<file path="src/rtl/operand_fwd_sel.sv">
// Operand-B select with EX/MEM and MEM/WB forwarding on source 0, delivered through a 2-entry skid buffer.
// Define OPERAND_FWD_SEL_CNT_EN to add saturating forwarding-hit counters (fwd_ex_cnt, fwd_wb_cnt).
module operand_fwd_sel #(
    parameter int WIDTH = 64,
    parameter int NSRC  = 5,
    parameter int SEL_W = $clog2(NSRC),
    parameter int RA_W  = 5
) (
    input  logic                  clk,
    input  logic                  reset_n,
    input  logic                  in_valid,
    output logic                  in_ready,
    input  logic [SEL_W-1:0]      sel,
    input  logic [WIDTH*NSRC-1:0] src_data,
    input  logic [RA_W-1:0]       rs_addr,
    input  logic                  exmem_wr,
    input  logic [RA_W-1:0]       exmem_rd,
    input  logic [WIDTH-1:0]      exmem_data,
    input  logic                  memwb_wr,
    input  logic [RA_W-1:0]       memwb_rd,
    input  logic [WIDTH-1:0]      memwb_data,
    output logic                  out_valid,
    input  logic                  out_ready,
    output logic [WIDTH-1:0]      out_data,
    output logic [1:0]            out_fwd,
`ifdef OPERAND_FWD_SEL_CNT_EN
    output logic [15:0]           fwd_ex_cnt,
    output logic [15:0]           fwd_wb_cnt,
`endif
    output logic                  sel_err
);

    typedef enum logic [1:0] {EMPTY, ONE, TWO} state_t;

    state_t           state_q, state_d;
    logic             out_valid_q, out_valid_d;
    logic             in_ready_q, in_ready_d;
    logic [WIDTH-1:0] out_data_q, out_data_d;
    logic [1:0]       out_fwd_q, out_fwd_d;
    logic [WIDTH-1:0] skid_data_q, skid_data_d;
    logic [1:0]       skid_fwd_q, skid_fwd_d;
    logic             sel_err_q, sel_err_d;

    logic             accept, drain;
    logic [WIDTH-1:0] beat_data;
    logic [1:0]       beat_fwd;
    logic             beat_legal;

    assign accept = in_valid & in_ready_q;
    assign drain  = out_valid_q & out_ready;

    // Illegal selects fall through the loop and leave data at zero.
    always_comb begin
        beat_data  = '0;
        beat_fwd   = 2'b00;
        beat_legal = 1'b0;
        for (int i = 0; i < NSRC; i++) begin
            if (sel == SEL_W'(i)) begin
                beat_data  = src_data[i*WIDTH +: WIDTH];
                beat_legal = 1'b1;
            end
        end
        if (sel == '0 && rs_addr != RA_W'(31)) begin
            if (exmem_wr && exmem_rd == rs_addr) begin
                beat_data = exmem_data;
                beat_fwd  = 2'b01;
            end else if (memwb_wr && memwb_rd == rs_addr) begin
                beat_data = memwb_data;
                beat_fwd  = 2'b10;
            end
        end
    end

    always_comb begin
        state_d     = state_q;
        out_data_d  = out_data_q;
        out_fwd_d   = out_fwd_q;
        skid_data_d = skid_data_q;
        skid_fwd_d  = skid_fwd_q;
        case (state_q)
            EMPTY: begin
                if (accept) begin
                    state_d    = ONE;
                    out_data_d = beat_data;
                    out_fwd_d  = beat_fwd;
                end
            end
            ONE: begin
                if (accept && drain) begin
                    out_data_d = beat_data;
                    out_fwd_d  = beat_fwd;
                end else if (accept) begin
                    state_d     = TWO;
                    skid_data_d = beat_data;
                    skid_fwd_d  = beat_fwd;
                end else if (drain) begin
                    state_d = EMPTY;
                end
            end
            TWO: begin
                if (drain) begin
                    state_d    = ONE;
                    out_data_d = skid_data_q;
                    out_fwd_d  = skid_fwd_q;
                end
            end
            default: state_d = EMPTY;
        endcase
        out_valid_d = (state_d != EMPTY);
        in_ready_d  = (state_d != TWO);
        sel_err_d   = sel_err_q | (accept & ~beat_legal);
    end

`ifdef OPERAND_FWD_SEL_CNT_EN
    logic [15:0] fwd_ex_cnt_q, fwd_ex_cnt_d;
    logic [15:0] fwd_wb_cnt_q, fwd_wb_cnt_d;

    always_comb begin
        fwd_ex_cnt_d = fwd_ex_cnt_q;
        fwd_wb_cnt_d = fwd_wb_cnt_q;
        if (accept && beat_fwd == 2'b01 && fwd_ex_cnt_q != 16'hFFFF)
            fwd_ex_cnt_d = fwd_ex_cnt_q + 16'd1;
        if (accept && beat_fwd == 2'b10 && fwd_wb_cnt_q != 16'hFFFF)
            fwd_wb_cnt_d = fwd_wb_cnt_q + 16'd1;
    end

    always_ff @(posedge clk) begin
        if (!reset_n) begin
            fwd_ex_cnt_q <= '0;
            fwd_wb_cnt_q <= '0;
        end else begin
            fwd_ex_cnt_q <= fwd_ex_cnt_d;
            fwd_wb_cnt_q <= fwd_wb_cnt_d;
        end
    end

    assign fwd_ex_cnt = fwd_ex_cnt_q;
    assign fwd_wb_cnt = fwd_wb_cnt_q;
`endif

    always_ff @(posedge clk) begin
        if (!reset_n) begin
            state_q     <= EMPTY;
            out_valid_q <= 1'b0;
            in_ready_q  <= 1'b1;
            out_data_q  <= '0;
            out_fwd_q   <= 2'b00;
            skid_data_q <= '0;
            skid_fwd_q  <= 2'b00;
            sel_err_q   <= 1'b0;
        end else begin
            state_q     <= state_d;
            out_valid_q <= out_valid_d;
            in_ready_q  <= in_ready_d;
            out_data_q  <= out_data_d;
            out_fwd_q   <= out_fwd_d;
            skid_data_q <= skid_data_d;
            skid_fwd_q  <= skid_fwd_d;
            sel_err_q   <= sel_err_d;
        end
    end

    assign in_ready  = in_ready_q;
    assign out_valid = out_valid_q;
    assign out_data  = out_data_q;
    assign out_fwd   = out_fwd_q;
    assign sel_err   = sel_err_q;

endmodule

</file>
<file path="config.mk">
export PLATFORM = ihp-sg13g2
export DESIGN_NAME = operand_fwd_sel
export DESIGN_NICKNAME = d
export VERILOG_FILES = /design/src/rtl/operand_fwd_sel.sv
export SDC_FILE = /design/constraint.sdc
export NUM_CORES = 1
export LEC_CHECK = 0
export BUFFER_PORTS_ARGS = -buffer_cell sg13g2_buf_4
export CAP_MARGIN = 20
export CORE_ASPECT_RATIO = 1.75
export CORE_MARGIN = 35
export CORE_UTILIZATION = 50
export CTS_BUF_LIST = sg13g2_buf_16
export DETAILED_ROUTE_END_ITERATION = 8
export GPL_TIMING_DRIVEN = 0
export HOLD_SLACK_MARGIN = 0.12
export PLACE_DENSITY = 0.83
export SLEW_MARGIN = 10
export SYNTH_ARGS = -nofsm -noshare
export SYNTH_HDL_FRONTEND = slang
export SYNTH_SLANG_ARGS = --single-unit
</file>
<file path="constraint.sdc">
create_clock -name clk -period 1.9 [get_ports clk]
set_input_delay 0.38 -clock clk [delete_from_list [all_inputs] [get_ports clk]]
set_output_delay 0.38 -clock clk [all_outputs]
set_load 0.01 [all_outputs]
</file>
==> impl_metrics.env, run 1 <==
export IMPL_detail_route_first_pass_iterations=4
export IMPL_fill_cells=1461
export IMPL_finalMaxSlewViolations=0
export IMPL_synth_distinct_cells=29
export IMPL_dp_hpwl_um=83300
export IMPL_clock_latency_ns=0.30
export IMPL_slew_limit_headroom=0.839
export IMPL_setup_repair_after_global_routing_missed_its_margin="no"
export IMPL_globalRouteTotalUtil=0.176
export IMPL_total_power_w=0.0114
export IMPL_syn_to_final_growth_pct=64.1
export IMPL_detailroute_via_count=14640
export IMPL_synth_ff_latch_count=137
export IMPL_synth_seq_area_share=0.353
export IMPL_grt_max_degree=17
export IMPL_worst_setup_path_end_kind="flop"
export IMPL_number_of_buffers_inserted_by_hold_repair_at_cts=0
export IMPL_detail_route_wirelength_um=98000
export IMPL_finalSetupViolCount=0
export IMPL_tritoncts_clock_tree="done"
export IMPL_critPathArrivalTime_ns=2.01
export IMPL_grt_pass1_wl_um=132000
export IMPL_global_route_overflow_total=0
export IMPL_finalWeightedCongestion=0.668
export IMPL_cts_buffers=49
export IMPL_pwr_share_clk=0.452
export IMPL_setup_worst_path_class="input pin to flop"
export IMPL_final_min_period_over_clock_period=0.982
export IMPL_cap_viol_max_count=0
export IMPL_pwr_density_cell_mw_per_mm2=364
export IMPL_postSynthAreaPerCell_um2=15.2
export IMPL_initial_standard_cell_utilization_of_the_core=0.510
export IMPL_synth_largest_area_cell="sg13g2_dfrbpq_1"
export IMPL_worst_clock_skew_ns=0.0112
export IMPL_cts_root_buffer="sg13g2_buf_16"
export IMPL_portBuffers=536
export IMPL_fp_dieW_um=218
export IMPL_route_detailed_drc=0
export IMPL_placement_rows=67
export IMPL_yosysMostFrequentCell="sg13g2_o21ai_1"
export IMPL_die_h_um=328
export IMPL_synth_top_area_share=0.353
export IMPL_num_tap_cells=0
export IMPL_synthCells=1255
export IMPL_number_of_antenna_violations_at_the_first_check_in_global_routing=0
export IMPL_fanout_violations=1
export IMPL_postLayoutCoreUtil=0.837
export IMPL_power_switching_share=0.220
export IMPL_fraction_of_layout_cells_with_a_size_suffix_above_1=0.316
export IMPL_hold_path_class="flop to flop"
export IMPL_clk_transition_reported_paths_ns=0.02
export IMPL_viasPerCell=6.87
export IMPL_hold_violations=0
export IMPL_dp_cells=2065
export IMPL_wl_per_cell_um=46.0
export IMPL_design_core_area_mm2=0.0373
export IMPL_fin_nets=2595
export IMPL_fmax_mhz=536
export IMPL_failing_checks="max-fanout violations"
export IMPL_power_combinational_fraction=0.179
export IMPL_cts_htree_levels=5
export IMPL_tightest_pin_transition_ns=0.405
export IMPL_worst_setup_path_start_kind="input pin"
export IMPL_dieArea_mm2=0.0714
export IMPL_initialDrtViolationCount=1530
export IMPL_dpl_instance_area_mm2=0.0288
export IMPL_final_instance_count_excl_fill=2130
export IMPL_p_sw_w=0.00250
export IMPL_worstPathMaxFanout=8
export IMPL_grt_pass1_vias=13901
export IMPL_power_ir_vdd_worst_mv=34.0
export IMPL_ys_top_cells_by_area="sg13g2_dfrbpq_1, sg13g2_mux2_1, sg13g2_o21ai_1"
export IMPL_synth_top_cells_by_count="sg13g2_o21ai_1, sg13g2_mux2_1, sg13g2_dfrbpq_1"
export IMPL_synth_top_flop_cell="sg13g2_dfrbpq_1"
export IMPL_internal_power_w=0.00888
export IMPL_timing_critical_path_required_ns=2.04
export IMPL_antenna_cells=0
export IMPL_period_minus_slack_ns=1.87
export IMPL_finalSetupTns_ns=0
export IMPL_clk_path_buf_depth=3
export IMPL_pin_count=541
export IMPL_design_area_mm2=0.0312
export IMPL_run_status="complete, but fails checks"
export IMPL_numClockSinks=137
export IMPL_route_antenna_remaining_nets=0
export IMPL_leakagePower_nw=681
export IMPL_synth_area_mm2=0.0190
export IMPL_yosysWarnings=1
export IMPL_seqPwrFrac=0.369
## per-layer routing
| layer | vias up | wire length, µm | global-route usage | part of all wire |
|---|---|---|---|---|
| Metal3 | 1212 | 40300 | 0.253 | 0.41 |
| Metal5 | - | 227 | 0 | 0.0023 |
| Metal4 | 35 | 13800 | 0.0530 | 0.14 |
| Metal1 | 6416 | - | - | - |
| Metal2 | 6977 | 43700 | 0.420 | 0.45 |
## path summary, 6_finish.rpt
path,startpoint,endpoint,slack (ns),depth (start not counted)
worst min-delay path,skid_data_q[32],skid_data_q[32],0.29,2
worst max-delay path,sel[1],skid_data_q[47],0.03,12
worst min register to register,skid_data_q[32],skid_data_q[32],0.29,2
worst max register to register,state_q[1],out_data[45],0.08,10
## metrics by stage
stage	worst slack [ns]	hold WS (ns)
global placement	-0.0781	0.274
detailed placement	-0.747	0.278
floorplan	0.409	0.265
global route	0.00651	0.296
finish	0.0342	0.286
CTS	0.00317	0.285
## power by group through the flow
| stage | registers, W | logic, W | clock network, W |
|---|---|---|---|
| 3_3_place_gp | 0.00422 | 0.00179 | 0 |
| 5_1_grt | 0.00421 | 0.00215 | 0.00523 |
| 2_1_floorplan | 0.00423 | 0.000751 | 0 |
| 4_1_cts | 0.00420 | 0.00198 | 0.00509 |
| 6_report | 0.00420 | 0.00203 | 0.00514 |
| 3_5_place_dp | 0.00423 | 0.00195 | 0 |
## layout make-up
cell class                      count  area (µm²)  share of cell area
Clock inverter                      9        49.0             0.00157
Buffer                            148        1220              0.0391
Sequential cell                   137        6710               0.215
Multi-Input combinational cell    964       11100               0.355
Timing Repair Buffer              681        8940               0.286
Tie cell                          137         994              0.0318
Clock buffer                       49        2220              0.0711
Inverter                            5        27.2            0.000871
## registers in the layout, summed over array words and instances (netlist names)
register,cells
out_data,64
out_valid,1
in_ready,1
out_fwd,2
skid_fwd_q,2
state_q,2
sel_err,1
skid_data_q,64
## repair_timing
| action | 4_1_cts | 5_1_grt |
|---|---|---|
| setup endpoints to repair | 112 | 58 |
| resized for setup | 19 | 21 |
| setup buffers | 5 | 2 |
| pin swaps | 6 | 4 |
## cells by family after synthesis
group	Yosys count	share of synthesized area
and+or+nand+nor	390	0.206
other	1	0.000381
AOI/OAI and AO/OA	397	0.209
buffers and inverters	153	0.0655
xor gates and xnor gates	10	0.00763
muxes	167	0.159
DFF	137	0.353
## layout by cell type (no fill, tap or decap), types with 11 or more instances in the layout
master             n
sg13g2_buf_2      66
sg13g2_or2_1      14
sg13g2_nor2_1     28
sg13g2_inv_1      14
sg13g2_nor3_1     17
sg13g2_and3_1     65
sg13g2_buf_4     550
sg13g2_dfrbpq_1  137
sg13g2_o21ai_1   173
sg13g2_a22oi_1   131
sg13g2_and4_1     39
sg13g2_mux2_1    167
sg13g2_tiehi     137
sg13g2_nand2_1    44
sg13g2_a21oi_1    58
sg13g2_nand4_1    15
sg13g2_buf_16     49
sg13g2_a221oi_1   11
sg13g2_a21o_1     24
sg13g2_nand3_1    96
sg13g2_and2_1     58
sg13g2_buf_1     211
## worst max-delay path, stage by stage
cell	delay (ns)
sg13g2_buf_2	0.09
sg13g2_nor2b_1	0.11
sg13g2_buf_2	0.14
sg13g2_buf_2	0.17
sg13g2_buf_2	0.13
sg13g2_buf_2	0.16
sg13g2_buf_2	0.18
sg13g2_buf_4	0.18
sg13g2_nand2_1	0.07
sg13g2_o21ai_1	0.07
sg13g2_a22oi_1	0.14
sg13g2_o21ai_1	0.18
Note: power is estimated with default switching activity, not from simulation.
==> run 2, diff against run 1 <==
GPL_TIMING_DRIVEN = unset   (was 0)
==> run 2 against run 1 <==
  * The run still ends with max-fanout violations unresolved
  * Maximum frequency rose by 8.2%
  * Register-to-register slack improved by 0.09 ns
  * Flip-flop and latch count did not move
  * Sequential power barely moved
  * Cell count fell by 2.1%
  * Utilization fell by 0.62 points
  * Sequential share of layout area rose by 0.16 points
  * First-iteration DRC count fell by 23%
  * Highest routed layer unchanged
==> impl_metrics.env, run 2 (same netlist as run 1, synthesis figures left out) <==
export IMPL_clk_transition_reported_paths_ns=0.02
export IMPL_fin_nets=2551
export IMPL_setup_worst_path_class="flop to flop"
export IMPL_cts_htree_levels=5
export IMPL_total_of_cells_resized_after_clock_tree_synthesis=0
export IMPL_portBuffers=540
export IMPL_postLayoutCoreUtil=0.831
export IMPL_number_of_antenna_violations_at_the_first_check_in_global_routing=0
export IMPL_seqPwrFrac=0.378
export IMPL_pin_count=541
export IMPL_setup_repair_after_global_routing_missed_its_margin="no"
export IMPL_tritoncts_clock_tree="done"
export IMPL_worst_setup_path_start_kind="flop"
export IMPL_detailroute_via_count=13674
export IMPL_cts_buffers=49
export IMPL_number_of_buffers_inserted_by_hold_repair_at_cts=0
export IMPL_fin_worst_hold_slack_ns=0.286
export IMPL_grt_pass1_wl_um=115000
export IMPL_timing_critical_path_required_ns=2.05
export IMPL_route_detailed_drc=0
export IMPL_fp_dieW_um=218
export IMPL_grt_max_degree=17
export IMPL_p_sw_w=0.00228
export IMPL_slew_limit_headroom=0.838
export IMPL_clk_path_buf_depth=3
export IMPL_worstRegToRegCells=9
export IMPL_pwr_share_clk=0.453
export IMPL_worstPathMaxFanout=8
export IMPL_fraction_of_layout_cells_with_a_size_suffix_above_1=0.318
export IMPL_cts_setup_buffers=0
export IMPL_detail_route_wirelength_um=83500
export IMPL_wl_per_cell_um=40.0
export IMPL_syn_to_final_growth_pct=62.9
export IMPL_final_min_period_over_clock_period=0.908
export IMPL_dp_hpwl_um=71500
export IMPL_run_status="complete, but fails checks"
export IMPL_initial_standard_cell_utilization_of_the_core=0.510
export IMPL_clock_latency_ns=0.29
export IMPL_worst_clock_skew_ns=0.0111
export IMPL_dieArea_mm2=0.0714
export IMPL_finalSetupViolCount=0
export IMPL_numClockSinks=137
export IMPL_finalMaxSlewViolations=0
export IMPL_fanout_violations=1
export IMPL_finalWeightedCongestion=0.670
export IMPL_antenna_cells=0
export IMPL_finalSetupTns_ns=0
export IMPL_power_combinational_fraction=0.170
export IMPL_viasPerCell=6.56
export IMPL_detail_route_first_pass_iterations=5
export IMPL_critPathArrivalTime_ns=1.87
export IMPL_initialDrtViolationCount=1179
export IMPL_failing_checks="max-fanout violations"
export IMPL_global_route_overflow_total=0
export IMPL_route_antenna_remaining_nets=0
export IMPL_timing_hold_worst_path_depth=2
export IMPL_cap_viol_max_count=0
export IMPL_routedLengthmetal2_um=42200
export IMPL_globalRouteTotalUtil=0.149
export IMPL_place_worst_setup_slack_ns=0.0117
export IMPL_pwr_density_cell_mw_per_mm2=359
export IMPL_tightest_pin_transition_ns=0.407
export IMPL_final_common_cell="sg13g2_buf_4"
export IMPL_hold_violations=0
export IMPL_die_h_um=328
export IMPL_grt_pass1_vias=12967
export IMPL_leakagePower_nw=713
export IMPL_design_core_area_mm2=0.0373
export IMPL_setup_ws_ns=0.175
export IMPL_detailroute_wirelength_metal3_um=35200
export IMPL_internal_power_w=0.00887
export IMPL_worst_setup_path_end_kind="flop"
export IMPL_cts_root_buffer="sg13g2_buf_16"
export IMPL_hold_path_class="flop to flop"
export IMPL_fmax_mhz=580
export IMPL_power_ir_vdd_worst_mv=6.38
export IMPL_dr_wl_metal4_um=6070
export IMPL_period_minus_slack_ns=1.73
export IMPL_num_tap_cells=0
export IMPL_top_library_cells_by_usage_in_the_layout_fill_and_taps_aside="sg13g2_buf_4, sg13g2_buf_1, sg13g2_o21ai_1"
export IMPL_placement_rows=67
export IMPL_power_switching_share=0.204
-- run 2: layout make-up --
cell class / count / area, µm²
clock buffer: 49 / 2220
clock inverter: 9 / 49.0
fill: 1431 / 6300
inverter: 5 / 27.2
multi-input combinational: 964 / 11100
sequential: 137 / 6710
tie: 137 / 994
timing repair buffer: 785 / 9940
-- run 2: worst paths after layout --
check | startpoint | end | slack [ns]
worst min register to register | skid_data_q[14] | skid_data_q[14] | 0.29
worst max register to register | in_ready | out_data[20] | 0.17
worst min-delay path | skid_data_q[14] | skid_data_q[14] | 0.29
worst max-delay path | in_ready | out_data[20] | 0.17
-- run 2: metal layers --
layer   vias up  part of all wire  track usage
Metal5        -           0.00073            0
Metal3      807              0.42        0.217
Metal4        8             0.073       0.0102
Metal2     6540              0.51        0.387
Metal1     6319                 -            -
-- run 2: metrics by stage --
stage | power (W) | area, µm² | instances
5_1_grt | 0.0114 | 31000 | 2086
4_1_cts | 0.0111 | 31000 | 2086
3_3_place_gp | 0.00604 | 28700 | 2026
2_1_floorplan | 0.00498 | 20000 | 1391
3_5_place_dp | 0.00608 | 28700 | 2028
6_report | 0.0111 | 31000 | 2086
-- run 2: power by group through the flow --
stage	Sequential [W]	Clock (W)	Combinational (W)
after floorplan	0.00423	0	0.000751
after global placement	0.00423	0	0.00181
after detailed placement	0.00423	0	0.00185
after CTS	0.00421	0.00503	0.00187
after global routing	0.00422	0.00517	0.00201
final	0.00421	0.00505	0.00189
-- run 2: critical path, cell delays in order, from the launching register on --
cell             delay, ns
sg13g2_dfrbpq_1       0.20
sg13g2_nand2_1        0.14
sg13g2_nor2_1         0.17
sg13g2_a21o_1         0.17
sg13g2_buf_4          0.10
sg13g2_buf_1          0.22
sg13g2_buf_1          0.24
sg13g2_and4_1         0.21
sg13g2_a21oi_1        0.06
sg13g2_o21ai_1        0.07
